===== src/rtl/cpu_pkg.sv =====
// Shared CPU definitions: base opcodes, hazard shadow-pipe entry and forward select encodings.
package cpu_pkg;

  localparam logic [6:0] LOAD   = 7'b0000011;
  localparam logic [6:0] STORE  = 7'b0100011;
  localparam logic [6:0] BRANCH = 7'b1100011;
  localparam logic [6:0] JAL    = 7'b1101111;
  localparam logic [6:0] LUI    = 7'b0110111;
  localparam logic [6:0] AUIPC  = 7'b0010111;
  localparam logic [6:0] FLW    = 7'b0000111;
  localparam logic [6:0] FSW    = 7'b0100111;
  localparam logic [6:0] FALU   = 7'b1010011;
  localparam logic [6:0] OP_REG = 7'b0110011;
  localparam logic [6:0] OP_IMM = 7'b0010011;

  typedef struct packed {
    logic       valid;
    logic [5:0] rd;
    logic       is_load;
  } hz_entry_t;

  typedef enum logic [1:0] {
    FWD_NONE = 2'b00,
    FWD_MEM  = 2'b01,
    FWD_WB   = 2'b10
  } fwd_sel_e;

  function automatic logic rs1_used(input logic [6:0] op);
    return !(op == LUI || op == AUIPC || op == JAL);
  endfunction

  function automatic logic rs2_used(input logic [6:0] op);
    return (op == OP_REG) || (op == STORE) || (op == BRANCH) || (op == FSW) || (op == FALU);
  endfunction

  function automatic logic op_is_load(input logic [6:0] op);
    return (op == LOAD) || (op == FLW);
  endfunction

endpackage


===== src/rtl/hazard_ctrl_if.sv =====
// ID-stage hazard interface: pipeline side (master) drives instruction fields, hazard_ctrl (slave) answers.
interface hazard_ctrl_if;
  import cpu_pkg::*;

  logic [1:0] busStall;
  logic [6:0] opcode;
  logic [4:0] rs1_addr;
  logic [4:0] rs2_addr;
  logic [5:0] rd_addr;
  logic       branch_taken_EX;
  logic       reg1_sel;
  logic       reg2_sel;
  logic [1:0] fwd1_EX;
  logic [1:0] fwd2_EX;
  logic       stall_IF_ID;
  logic       bubble_ID_EXE;
  logic       flush_IF_ID;

  modport master (
    output busStall, opcode, rs1_addr, rs2_addr, rd_addr, branch_taken_EX,
    input  reg1_sel, reg2_sel, fwd1_EX, fwd2_EX, stall_IF_ID, bubble_ID_EXE, flush_IF_ID
  );

  modport slave (
    input  busStall, opcode, rs1_addr, rs2_addr, rd_addr, branch_taken_EX,
    output reg1_sel, reg2_sel, fwd1_EX, fwd2_EX, stall_IF_ID, bubble_ID_EXE, flush_IF_ID
  );

endinterface


===== src/rtl/hz_match.sv =====
// Tag compare of one ID source against one shadow-pipe entry; x0 never hazards, f0 does.
module hz_match
  import cpu_pkg::*;
(
  input  logic [5:0] src,
  input  logic       used,
  input  hz_entry_t  entry,
  output logic       hit
);

  assign hit = used && entry.valid && (entry.rd != 6'd0) && (src == entry.rd);

endmodule


===== src/rtl/hazard_ctrl.sv =====
// Hazard/forwarding controller: shadow pipe of in-flight destinations driving bypass,
// forward, load-use stall and branch flush controls.
module hazard_ctrl
  import cpu_pkg::*;
(
  input  logic          clk,
  input  logic          rst,
  hazard_ctrl_if.slave  hz
);

  hz_entry_t ex_q, mem_q, wb_q;
  fwd_sel_e  fwd1_q, fwd2_q;
  fwd_sel_e  fwd1_d, fwd2_d;

  logic [5:0] src1, src2;
  logic       use1, use2;
  logic       h1_ex, h1_mem, h1_wb;
  logic       h2_ex, h2_mem, h2_wb;
  logic       freeze, load_use, bubble;
  logic       fetch_stall_unused;

  assign fetch_stall_unused = hz.busStall[0];
  assign freeze = hz.busStall[1];

  assign src1 = {hz.opcode == FALU, hz.rs1_addr};
  assign src2 = {(hz.opcode == FALU) || (hz.opcode == FSW), hz.rs2_addr};
  assign use1 = rs1_used(hz.opcode);
  assign use2 = rs2_used(hz.opcode);

  hz_match u_m1_ex  (.src(src1), .used(use1), .entry(ex_q),  .hit(h1_ex));
  hz_match u_m1_mem (.src(src1), .used(use1), .entry(mem_q), .hit(h1_mem));
  hz_match u_m1_wb  (.src(src1), .used(use1), .entry(wb_q),  .hit(h1_wb));
  hz_match u_m2_ex  (.src(src2), .used(use2), .entry(ex_q),  .hit(h2_ex));
  hz_match u_m2_mem (.src(src2), .used(use2), .entry(mem_q), .hit(h2_mem));
  hz_match u_m2_wb  (.src(src2), .used(use2), .entry(wb_q),  .hit(h2_wb));

  // A taken branch kills the consumer anyway, so it suppresses the load-use stall.
  assign load_use = (h1_ex || h2_ex) && ex_q.is_load && !hz.branch_taken_EX;
  assign bubble   = (load_use || hz.branch_taken_EX) && !freeze;

  always_comb begin
    fwd1_d = FWD_NONE;
    if (h1_ex)       fwd1_d = FWD_MEM;
    else if (h1_mem) fwd1_d = FWD_WB;
  end

  always_comb begin
    fwd2_d = FWD_NONE;
    if (h2_ex)       fwd2_d = FWD_MEM;
    else if (h2_mem) fwd2_d = FWD_WB;
  end

  always_ff @(posedge clk or posedge rst) begin
    if (rst) begin
      ex_q   <= '0;
      mem_q  <= '0;
      wb_q   <= '0;
      fwd1_q <= FWD_NONE;
      fwd2_q <= FWD_NONE;
    end else if (!freeze) begin
      wb_q  <= mem_q;
      mem_q <= ex_q;
      if (bubble) begin
        ex_q   <= '0;
        fwd1_q <= FWD_NONE;
        fwd2_q <= FWD_NONE;
      end else begin
        ex_q   <= '{valid: 1'b1, rd: hz.rd_addr, is_load: op_is_load(hz.opcode)};
        fwd1_q <= fwd1_d;
        fwd2_q <= fwd2_d;
      end
    end
  end

  // Outputs are forced low while reset is asserted so the effect is immediate.
  assign hz.reg1_sel      = h1_wb && !rst;
  assign hz.reg2_sel      = h2_wb && !rst;
  assign hz.fwd1_EX       = fwd1_q;
  assign hz.fwd2_EX       = fwd2_q;
  assign hz.stall_IF_ID   = load_use && !freeze && !rst;
  assign hz.bubble_ID_EXE = bubble && !rst;
  assign hz.flush_IF_ID   = hz.branch_taken_EX && !rst;

endmodule


===== src/flat_wrapper.sv =====
// flat-port wrapper written by rule: the top's interface ports become plain ports
module hazard_ctrl_flat import cpu_pkg::*;
  (clk, rst, hz_busStall, hz_opcode, hz_rs1_addr, hz_rs2_addr, hz_rd_addr, hz_branch_taken_EX, hz_reg1_sel, hz_reg2_sel, hz_fwd1_EX, hz_fwd2_EX, hz_stall_IF_ID, hz_bubble_ID_EXE, hz_flush_IF_ID);
  hazard_ctrl_if hz_i ();
  input  logic clk;
  input  logic rst;
  input wire logic [$bits(hz_i.busStall)-1:0] hz_busStall;
  input wire logic [$bits(hz_i.opcode)-1:0] hz_opcode;
  input wire logic [$bits(hz_i.rs1_addr)-1:0] hz_rs1_addr;
  input wire logic [$bits(hz_i.rs2_addr)-1:0] hz_rs2_addr;
  input wire logic [$bits(hz_i.rd_addr)-1:0] hz_rd_addr;
  input wire logic [$bits(hz_i.branch_taken_EX)-1:0] hz_branch_taken_EX;
  output wire logic [$bits(hz_i.reg1_sel)-1:0] hz_reg1_sel;
  output wire logic [$bits(hz_i.reg2_sel)-1:0] hz_reg2_sel;
  output wire logic [$bits(hz_i.fwd1_EX)-1:0] hz_fwd1_EX;
  output wire logic [$bits(hz_i.fwd2_EX)-1:0] hz_fwd2_EX;
  output wire logic [$bits(hz_i.stall_IF_ID)-1:0] hz_stall_IF_ID;
  output wire logic [$bits(hz_i.bubble_ID_EXE)-1:0] hz_bubble_ID_EXE;
  output wire logic [$bits(hz_i.flush_IF_ID)-1:0] hz_flush_IF_ID;
  assign hz_i.busStall = hz_busStall;
  assign hz_i.opcode = hz_opcode;
  assign hz_i.rs1_addr = hz_rs1_addr;
  assign hz_i.rs2_addr = hz_rs2_addr;
  assign hz_i.rd_addr = hz_rd_addr;
  assign hz_i.branch_taken_EX = hz_branch_taken_EX;
  assign hz_reg1_sel = hz_i.reg1_sel;
  assign hz_reg2_sel = hz_i.reg2_sel;
  assign hz_fwd1_EX = hz_i.fwd1_EX;
  assign hz_fwd2_EX = hz_i.fwd2_EX;
  assign hz_stall_IF_ID = hz_i.stall_IF_ID;
  assign hz_bubble_ID_EXE = hz_i.bubble_ID_EXE;
  assign hz_flush_IF_ID = hz_i.flush_IF_ID;
  hazard_ctrl u_core (.clk(clk), .rst(rst), .hz(hz_i));
endmodule

===== config.mk =====
export PLATFORM = ihp-sg13g2
export DESIGN_NAME = hazard_ctrl_flat
export DESIGN_NICKNAME = d
export VERILOG_FILES = /design/src/rtl/cpu_pkg.sv /design/src/rtl/hazard_ctrl_if.sv /design/src/rtl/hz_match.sv /design/src/rtl/hazard_ctrl.sv /design/src/flat_wrapper.sv
export SDC_FILE = /design/constraint.sdc
export NUM_CORES = 1
export LEC_CHECK = 0
export BUFFER_PORTS_ARGS = -buffer_cell sg13g2_buf_4
export CAP_MARGIN = 20
export CORE_ASPECT_RATIO = 1.25
export CORE_MARGIN = 20
export CORE_UTILIZATION = 50
export CTS_BUF_LIST = sg13g2_buf_2
export DETAILED_ROUTE_END_ITERATION = 10
export GPL_TIMING_DRIVEN = 0
export PLACE_DENSITY = 0.82
export SYNTH_ARGS = -nofsm -noshare
export SYNTH_HDL_FRONTEND = slang
export SYNTH_HIERARCHICAL = 1
export SYNTH_SLANG_ARGS = --single-unit

===== constraint.sdc =====
create_clock -name clk -period 1.3 [get_ports clk]
set_input_delay 0.195 -clock clk [delete_from_list [all_inputs] [get_ports clk]]
set_output_delay 0.195 -clock clk [all_outputs]
set_load 0.1 [all_outputs]

==> results of run 1 <==
## final timing paths
kind | endpoint | slack, ns | cells after the start
hold / removal | u_core/ex_q[2] | 0.16 | 3
min in group asynchronous | u_core/wb_q[2] | 0.51 | 4
max in group asynchronous | u_core/hz.fwd1_EX[1] | 0.65 | 4
hold reg to reg | u_core/hz.fwd1_EX[1] | 0.31 | 2
setup / recovery | hz_bubble_ID_EXE | -0.39 | 11
setup reg to reg | u_core/ex_q[3] | -0.08 | 10
## repair_timing
action	CTS	global route
gates resized for setup	26	9
hold buffers	0	0
pin swaps	19	10
setup buffers	23	5
setup endpoints to repair	14	16
## worst reg2reg max path: stages, from the launching register on
cell      delay, ns
dfrbpq_2       0.24
nor4_2         0.15
a21oi_1        0.09
nor2_1         0.09
nor3_2         0.06
o21ai_1        0.18
buf_1          0.13
nand2_2        0.06
buf_8          0.09
buf_16         0.08
o21ai_1        0.10
## area by class of cell
type | instances | area share (%)
Clock buffer | 5 | 1.12
Clock inverter | 2 | 0.270
Sequential cell | 26 | 31.6
Inverter | 18 | 3.10
Timing Repair Buffer | 62 | 22.5
Buffer | 4 | 1.17
Multi-Input combinational cell | 135 | 40.2
## power groups by stage
| stage | sequential, mW | combinational [mW] | clock (mW) |
|---|---|---|---|
| after floorplan | 1.23 | 0.184 | 0 |
| after global placement | 1.24 | 0.269 | 0 |
| after detailed placement | 1.25 | 0.288 | 0 |
| after CTS | 1.23 | 0.323 | 0.254 |
| after global routing | 1.23 | 0.358 | 0.286 |
| final | 1.23 | 0.336 | 0.246 |
## metal layers
metal / vias to the layer above / part of all wire [%] / global-route usage [%]
Metal2: 781 / 50 / 18.5
Metal5: - / 0.42 / 0
Metal3: 61 / 43 / 10.4
Metal4: 3 / 6.1 / 0.143
Metal1: 789 / - / -
## stage by stage
step           util [%]  cells  setup TNS, ns  area [sq um]  setup slack [ns]
2_1_floorplan         -    183          -1.42          3020            -0.580
3_3_place_gp       65.1    218          -3.98          3520            -0.434
4_1_cts            74.4    255          -1.43          4020            -0.289
6_report           74.6    252          -2.56          4040            -0.387
5_1_grt            74.6    252          -3.44          4040            -0.473
3_5_place_dp       66.2    226          -6.15          3580            -0.493
## flip-flops by register name (all words and copies together) (netlist names)
register and count:
u_core/hz.fwd2_EX 2, u_core/hz.fwd1_EX 2, u_core/ex_q 8, u_core/mem_q 7
u_core/wb_q 7
==> summary.md, run 1 <==
| Metric | Value |
|---|---|
| Overall routing resource usage | `6.96%` |
| Worst setup path class | `in2out` |
| Delay-heaviest family, CP | `simple AND/OR/NAND/NOR gates` |
| Reg power frac | `67.9%` |
| Multi-input gate area | `1620 sq um` |
| Crit path from | `hz_opcode[5]` |
| Initial antenna violation count | `0` |
| CP Cell Sequence | `buf_16 > buf_1 > buf_2 > and4_1 > o21ai_1 > nand4_1 > nor3_2 > o21ai_1 > nor2b_1 > nor3_2 > buf_8` |
| Initial Utilization | `54.4%` |
| Post-route ant nets | `0` |
| Static Leak | `124 nW` |
| Slew Limit Fails | `0` |
| Most frequent cells in the layout | `xnor2_1 (30), buf_4 (28), dfrbpq_1 (24)` |
| Combinational Power Share | `18.5%` |
| PortBufs | `35` |
| Synthesis-to-finish area growth | `37.2%` |
| Clock Sinks | `26` |
| Syn_area_per_cell | `16.1 sq um` |
| Maximum root-to-sink buffer count | `2` |
| Vias in the first global route | `1610` |
| Hold slack | `0.157 ns` |
| # Max-Cap Violations | `0` |
| Syn Std Cell Area | `2940 sq um` |
| Run status | `finished with violations` |
| Worst setup SP type | `input port` |
| Remaining global-route overflow | `0` |
| Clock skew | `0.0133 ns` |
| Clk pwr share | `13.6%` |
| Pwr per Cell Area | `448 nW/um^2` |
| Crit path DAT | `1.49 ns` |
| Relative slew slack | `90.6%` |
| Failing checks | `setup timing` |
| HP Class | `in2reg` |
| Yosys warns | `10` |
| WL Metal3 | `2920 microns` |
| Int Pwr | `1.43 mW` |
| Setup violations, final | `16` |
| Core area | `5410 sq um` |
| Fraction of final layout cells sized beyond drive strength 1 | `28.6%` |
| Worst-margin pin slew | `0.236 ns` |
| Diodes inserted | `0` |
| Switch share | `20.8%` |
| Std cell rows | `21` |
| RePlAce Congestion | `0.531` |
| PnR worst setup slack | `-0.387 ns` |
| CTS tree | `built` |
| Switching Power | `0.377 mW` |
| Synthesized net count | `211` |
| Critical Path Fanout Max | `3` |
| Tapcells | `0` |
| Number of buffer and inverter stages on the critical path | `4` |
| DRT Wirelength | `6750 microns` |
| Post-DP HPWL | `5070 microns` |
| Area occupied by registers | `1280 sq um` |
| Fmax | `593 MHz` |
| Tot Pwr | `1.81 mW` |
| R2R Path Start | `u_core/ex_q[6]` |
| Period utilisation layout | `130%` |
| Pin count of the biggest net entering global routing | `9` |
| Slowest CP cell | `o21ai_1` |
| Final net count | `280` |
| DRC violations left | `0` |
| Wl on Metal2 | `3390 microns` |
| Via count | `1634` |
| Die ar. | `13700 sq um` |
| Number of DRC markers in iteration 0 | `139` |
| Crit-path max cell delay | `0.20 ns` |
| Peak VDD IR | `6000 uV` |
| CTS root buf | `buf_2` |
| Ports | `37` |
| Minimum clock period | `1.69 ns` |
| Fin. Hold Viols | `0` |
| RSZ-0062 raised after global routing | `yes` |
| Htree depth | `2` |
| Most common cell after layout, fill and taps aside | `xnor2_1` |
| Worst-skew pair later-pin latency | `0.21 ns` |
| Mapped Cells | `183` |
| Vias per cell | `6.48` |
| Worst Setup End Kind | `primary output` |
| Pre-antenna DRT Iters | `4` |
| Die Span Y | `126 microns` |
| Fillers | `215` |
| Data required time of the worst path | `1.11 ns` |
| Wire per inst | `26.8 microns` |
| First-pass GRT wire length | `10600 microns` |
| Die Span X | `109 microns` |
| CTS Buf Count | `5` |
| Max-fanout violation count | `0` |
| Hold_sp | `hz_rd_addr[1]` |
| Metal4 wire len | `412 microns` |
| Clk slew on worst S/H paths | `0.08 ns` |
Note: power is estimated with default switching activity, not from simulation.
==> inputs of run 2 (changes only) <==
--- a/config.mk
+++ b/config.mk
@@ -10,9 +10,9 @@
 export CORE_ASPECT_RATIO = 1.25
 export CORE_MARGIN = 20
-export CORE_UTILIZATION = 50
+export CORE_UTILIZATION = 38
 export CTS_BUF_LIST = sg13g2_buf_2
 export DETAILED_ROUTE_END_ITERATION = 10
 export GPL_TIMING_DRIVEN = 0
-export PLACE_DENSITY = 0.82
+export PLACE_DENSITY = 0.66
 export SYNTH_ARGS = -nofsm -noshare
 export SYNTH_HDL_FRONTEND = slang
==> constraint.sdc (replaced) <==
create_clock -name clk -period 1.3 [get_ports clk]
set_input_delay 0.065 -clock clk [delete_from_list [all_inputs] [get_ports clk]]
set_output_delay 0.065 -clock clk [all_outputs]
set_load 0.1 [all_outputs]
==> summary.md, run 2 (synthesis results as in run 1) <==
| Metric | Value |
|---|---|
| R2R Setup Slk | `-0.04 ns (+0.04 ns)` |
| DP Area | `3570 sq um (-0.25%)` |
| Max-fanout violation count | `0 (unchanged)` |
| Final net count | `277 (-1.1%)` |
| Via count | `1423 (-13%)` |
| Fin. Hold Viols | `0 (unchanged)` |
| Htree depth | `2 (unchanged)` |
| Switch share | `20.2% (-0.59 points)` |
| First-pass GRT wire length | `9630 microns (-9.2%)` |
| RePlAce Congestion | `0.495 (-6.7%)` |
| CTS root buf | `buf_2` |
| Fraction of final layout cells sized beyond drive strength 1 | `26.1% (-2.5 points)` |
| Max FFs per register | `8 (unchanged)` |
| Number of DRC markers in iteration 0 | `76 (-45%)` |
| Clk slew on worst S/H paths | `0.08 ns (about the same)` |
| Run status | `finished with violations` |
| R2r worst-path depth | `9 (-1)` |
| Hold slack | `0.0188 ns (-0.138 ns)` |
| Maximum root-to-sink buffer count | `2 (unchanged)` |
| Post-route insts no fill | `249 (-1.2%)` |
| Static Leak | `241 nW (+95%)` |
| PnR worst setup slack | `-0.159 ns (+0.228 ns)` |
| Combinational Power Share | `17.4% (-1.1 points)` |
| Post-DP HPWL | `4750 microns (-6.3%)` |
| Metal4 wire len | `46 microns (-89%)` |
| Failing checks | `setup timing` |
| Die ar. | `16400 sq um (+20%)` |
| CTS tree | `built` |
| Crit path from | `u_core/ex_q[6]` |
| Period utilisation layout | `112% (-18 points)` |
| Wire per inst | `24.5 microns (-8.5%)` |
| Clock Sinks | `26 (unchanged)` |
| Wl on Metal2 | `3430 microns (+1.4%)` |
| Remaining global-route overflow | `0 (unchanged)` |
| Die Span X | `119 microns (+9.3%)` |
| Fmax | `686 MHz (+16%)` |
| Critical Path Fanout Max | `5 (+2)` |
| Ports | `37 (unchanged)` |
| Pin count of the biggest net entering global routing | `9 (unchanged)` |
| Diodes inserted | `0 (unchanged)` |
| PortBufs | `35 (unchanged)` |
| Reg with most FFs | `u_core/ex_q` |
| Setup violations, final | `9 (-7)` |
| Worst flop-to-flop path endpoint | `u_core/ex_q[0]` |
| DRC violations left | `0 (unchanged)` |
| Post-route ant nets | `0 (unchanged)` |
| RSZ-0062 raised after global routing | `yes` |
| Std cell rows | `25 (+19%)` |
| Slew Limit Fails | `0 (unchanged)` |
| Design Area, Final | `3900 sq um (-3.5%)` |
| Initial antenna violation count | `0 (unchanged)` |
| Placed cell count | `226 (unchanged)` |
| Die Span Y | `138 microns (+10%)` |
| R2R Path Start | `u_core/ex_q[4]` |
| WL Metal3 | `2620 microns (-10%)` |
| Fillers | `431 (+100%)` |
| Synthesis-to-finish area growth | `32.4%` |
| Area occupied by registers | `1280 sq um (+0.57%)` |
| Int Pwr | `1.42 mW (-0.68%)` |
| CP Capture Point | `hz_bubble_ID_EXE` |
| Most frequent cells in the layout | `buf_4 (30), xnor2_1 (30), buf_1 (21)` |
| Peak VDD IR | `3670 uV (-39%)` |
| Worst setup path class | `reg2out` |
| HP Class | `in2reg` |
| Pre-antenna DRT Iters | `4 (unchanged)` |
| Tapcells | `0 (unchanged)` |
| Relative slew slack | `90.8% (+0.23 points)` |
| Data required time of the worst path | `1.24 ns (+0.13 ns)` |
| Top Registers | `u_core/ex_q x8, u_core/mem_q x7, u_core/wb_q x7` |
| Worst setup SP type | `flip-flop` |
| Crit path DAT | `1.39 ns (-0.10 ns)` |
| DRT Wirelength | `6100 microns (-9.6%)` |
| Worst Setup End Kind | `primary output` |
| Switching Power | `0.361 mW (-4.2%)` |
| # Max-Cap Violations | `0 (unchanged)` |
| Overall routing resource usage | `5.29% (-1.7 points)` |
| Pre-CTS setup slack | `-0.421 ns (+0.0723 ns)` |
| Vias in the first global route | `1540 (-4.3%)` |
| Vias per cell | `5.71 (-12%)` |
| Clock skew | `0.00684 ns (-0.00650 ns)` |
| CTS Buf Count | `5 (unchanged)` |
| Core area | `7390 sq um (+37%)` |
| Clk pwr share | `13.8% (+0.2 points)` |
| Tot Pwr | `1.79 mW (-1.4%)` |
| Pwr per Cell Area | `458 nW/um^2 (+2.2%)` |
| Multi-input gate area | `1600 sq um (-1.7%)` |
| Worst-skew pair later-pin latency | `0.21 ns (about the same)` |
| Initial Utilization | `39.8% (-15 points)` |
| Minimum clock period | `1.46 ns (-0.228 ns)` |
| Reg power frac | `68.9% (+1.0 points)` |
| Worst-margin pin slew | `0.231 ns (-0.00574 ns)` |
==> run 2: layout make-up <==
class,instances,share of cell area [%]
sequential,26,33.0
clock inverter,2,0.279
buffer,4,0.978
multi-input combinational,135,41.0
timing repair buffer,59,20.6
clock buffer,5,1.16
inverter,18,2.98
==> run 2: power by group through the flow <==
stage	logic, mW	registers [mW]	clock network, mW
4_1_cts	0.296	1.23	0.249
3_5_place_dp	0.283	1.25	0
2_1_floorplan	0.183	1.23	0
5_1_grt	0.340	1.23	0.273
3_3_place_gp	0.273	1.25	0
6_report	0.310	1.23	0.246
==> run 2: through the flow <==
stage / setup TNS, ns / utilization, %
final: -0.394 / 52.7
after global routing: -1.89 / 52.7
after CTS: -0.258 / 51.0
after detailed placement: -4.22 / 48.3
after global placement: -2.44 / 47.5
after floorplan: -0.527 / -
==> run 2: worst max-delay path, stage by stage (launching register included) <==
cell,delay (ns)
dfrbpq_2,0.24
xnor2_1,0.11
nand4_1,0.16
nor3_2,0.15
o21ai_1,0.16
nor2b_2,0.13
nor3_2,0.11
buf_8,0.13
==> run 2: worst min path at each step <==
stage                                end  depth (start not counted)  slack, ns     startpoint
after floorplan           u_core/ex_q[2]                          2       0.18  hz_rd_addr[1]
final                     u_core/ex_q[5]                          3       0.02  hz_rd_addr[4]
after CTS                 u_core/ex_q[3]                          3       0.01  hz_rd_addr[2]
after global routing      u_core/ex_q[2]                          3      0.008  hz_rd_addr[1]
after global placement    u_core/ex_q[6]                          3       0.24  hz_rd_addr[5]
after detailed placement  u_core/ex_q[3]                          3       0.24  hz_rd_addr[2]
==> run 2: routing by layer <==
| metal | global-route usage, % | vias up | part of all wire, % |
|---|---|---|---|
| Metal5 | 0 | - | 0 |
| Metal4 | 0 | 0 | 0.75 |
| Metal3 | 8.47 | 18 | 43 |
| Metal2 | 13.2 | 623 | 56 |
| Metal1 | - | 782 | - |
==> run 2: what timing repair did <==
item	CTS	global route
resized for setup	11	10
hold buffers	0	1
hold endpoints to repair	0	1
pin swaps	9	11
endpoints found under the setup margin	12	16
setup buffers	12	4
==> inputs of run 3 (changes only) <==
Settings changed: CORE_ASPECT_RATIO 1.25 to default, GPL_TIMING_DRIVEN 0 to default.
==> summary.md, run 3 (synthesis results as in run 1) <==
| Metric | Value |
|---|---|
| Fraction of final layout cells sized beyond drive strength 1 | `25.1% (-1.0 points)` |
| Hold path depth | `3 (unchanged)` |
| Die ar. | `16400 sq um (-0.26%)` |
| CP Cell Sequence | `nor4_2 > a21oi_1 > nor2_2 > nor3_2 > o21ai_1 > nor2b_2 > nor3_2 > buf_8` |
| Worst-margin pin slew | `0.222 ns (-0.00861 ns)` |
| Run status | `finished with violations` |
| Htree depth | `2 (unchanged)` |
| Fin. Hold Viols | `0 (unchanged)` |
| Top Registers | `u_core/ex_q x8, u_core/mem_q x7, u_core/wb_q x7` |
| Cell mode on critical path | `nor3_2` |
| Die Span Y | `128 microns (-7.5%)` |
| Overall routing resource usage | `5.43% (+0.14 points)` |
| Most frequent cells in the layout | `buf_4 (32), xnor2_1 (30), buf_1 (27)` |
| Clock Sinks | `26 (unchanged)` |
| Maximum root-to-sink buffer count | `2 (unchanged)` |
| Fmax | `703 MHz (+2.6%)` |
| Vias per cell | `5.75 (+0.67%)` |
| Pwr per Cell Area | `458 nW/um^2 (about the same)` |
| CTS tree | `built` |
| PnR worst setup slack | `-0.122 ns (+0.0368 ns)` |
| Worst setup SP type | `flip-flop` |
| Metal4 wire len | `78 microns (+70%)` |
| Die Span X | `128 microns (+7.8%)` |
| RSZ-0062 raised after global routing | `yes` |
| Hold path endpoint | `u_core/ex_q[1]` |
| Post-route ant nets | `0 (unchanged)` |
| Worst setup path class | `reg2out` |
| Via count | `1467 (+3.1%)` |
| First-pass GRT wire length | `9760 microns (+1.4%)` |
| Worst Setup End Kind | `primary output` |
| Max FFs per register | `8 (unchanged)` |
| Static Leak | `232 nW (-4.0%)` |
| Worst-skew pair later-pin latency | `0.22 ns (about the same)` |
| Post-DP HPWL | `4740 microns (-0.28%)` |
| Max-fanout violation count | `0 (unchanged)` |
| Pre-CTS setup slack | `-0.0962 ns (+0.325 ns)` |
| Remaining global-route overflow | `0 (unchanged)` |
| Wire per inst | `24.5 microns (+0.13%)` |
| Ports | `37 (unchanged)` |
| Synthesis-to-finish area growth | `33.0%` |
| RePlAce Congestion | `0.523 (+5.7%)` |
| R2r worst-path depth | `9 (unchanged)` |
| Failing checks | `setup timing` |
| Data required time of the worst path | `1.24 ns (about the same)` |
| R2R Setup Slk | `-0.06 ns (-0.02 ns)` |
| Diodes inserted | `0 (unchanged)` |
| HP Class | `in2reg` |
| Reg with most FFs | `u_core/ex_q` |
| Fillers | `438 (+1.6%)` |
| Worst flop-to-flop path endpoint | `u_core/hz.fwd1_EX[1]` |
| Std cell rows | `22 (-12%)` |
| Critical Path Fanout Max | `6 (+1)` |
| Crit path DAT | `1.36 ns (-0.03 ns)` |
| Tapcells | `0 (unchanged)` |
| Wl on Metal2 | `3140 microns (-8.6%)` |
| DRC violations left | `0 (unchanged)` |
| CTS root buf | `buf_2` |
| Vias in the first global route | `1529 (-0.71%)` |
| Minimum clock period | `1.42 ns (-0.0368 ns)` |
| Final net count | `283 (+2.2%)` |
| Number of DRC markers in iteration 0 | `74 (-2.6%)` |
| Pin count of the biggest net entering global routing | `9 (unchanged)` |
| Setup violations, final | `13 (+4)` |
| Relative slew slack | `91.1% (+0.34 points)` |
| Pre-antenna DRT Iters | `4 (unchanged)` |
| Clk slew on worst S/H paths | `0.09 ns (about the same)` |
| Hold_sp | `hz_rd_addr[0]` |
| Peak VDD IR | `3170 uV (-14%)` |
| Crit-path max cell delay | `0.25 ns (about the same)` |
| Slew Limit Fails | `0 (unchanged)` |
| R2R Path Start | `u_core/ex_q[4]` |
| CTS Buf Count | `5 (unchanged)` |
| Initial Utilization | `40.3% (+0.48 points)` |
| Hold slack | `0.0190 ns (+0.000208 ns)` |
| Most common cell after layout, fill and taps aside | `buf_4` |
| WL Metal3 | `3040 microns (+16%)` |
| # Max-Cap Violations | `0 (unchanged)` |
| PortBufs | `35 (unchanged)` |
| Clock skew | `0.0152 ns (+0.00840 ns)` |
| Initial antenna violation count | `0 (unchanged)` |
| Core area | `7300 sq um (-1.2%)` |
| Slowest CP cell | `dfrbpq_2` |
| DRT Wirelength | `6250 microns (+2.5%)` |
| Period utilisation layout | `109% (-2.8 points)` |
## run 3: how the worst max path moves through the flow
stage	start	slack [ns]	to
global route	u_core/ex_q[4]	-0.23	hz_bubble_ID_EXE
global placement	hz_opcode[5]	-0.07	hz_bubble_ID_EXE
CTS	u_core/ex_q[4]	-0.14	hz_bubble_ID_EXE
detailed placement	hz_opcode[5]	-0.1	hz_bubble_ID_EXE
finish	u_core/ex_q[4]	-0.12	hz_bubble_ID_EXE
floorplan	hz_opcode[5]	-0.32	hz_stall_IF_ID
## run 3: routing by layer
metal	track usage, %	share of wire, %	up-vias
Metal3	9.56	49	21
Metal5	0	0	-
Metal2	12.5	50	649
Metal4	0	1.2	0
Metal1	-	-	797
## run 3: cell type report
type | instances | area [sq um] | area share [%]
flip-flops and latches | 26 | 1280 | 32.7
repair buffers | 69 | 853 | 21.8
inverters | 18 | 112 | 2.87
clock buffers | 5 | 45.4 | 1.16
multi-input cells | 135 | 1610 | 41.2
clock inverters | 2 | 10.9 | 0.278
## run 3: report_power, final
part | internal [mW] | switching (mW) | total (mW)
clock network | 0.0822 | 0.173 | 0.255
logic | 0.174 | 0.136 | 0.310
registers | 1.16 | 0.0648 | 1.23
total | 1.42 | 0.374 | 1.79
## run 3: metrics by stage
step	cell area (sq um)	std cells	util (%)	TNS [ns]	total power, mW
after global routing	3910	255	53.6	-1.81	1.86
final	3910	255	53.6	-0.529	1.79
after CTS	3820	249	52.2	-0.263	1.79
after floorplan	3010	183	-	-0.527	1.41
after global placement	3710	240	50.7	-0.145	1.54
after detailed placement	3710	240	50.7	-0.343	1.54
## run 3: what timing repair did
| action | CTS | global route |
|---|---|---|
| resized for setup | 7 | 6 |
| pin swaps | 4 | 9 |
| hold buffers | 0 | 2 |
| endpoints found under the hold margin | 0 | 2 |
| cloned | 0 | 0 |
| endpoints found under the setup margin | 10 | 15 |
| setup buffers | 2 | 4 |
## run 3: worst max-delay path, delay by kind of cell (launching register included)
kind	cells	cell delay, ns
compound gates	2	0.28
simple gates	5	0.49
buf+inv	1	0.11
flops	1	0.25
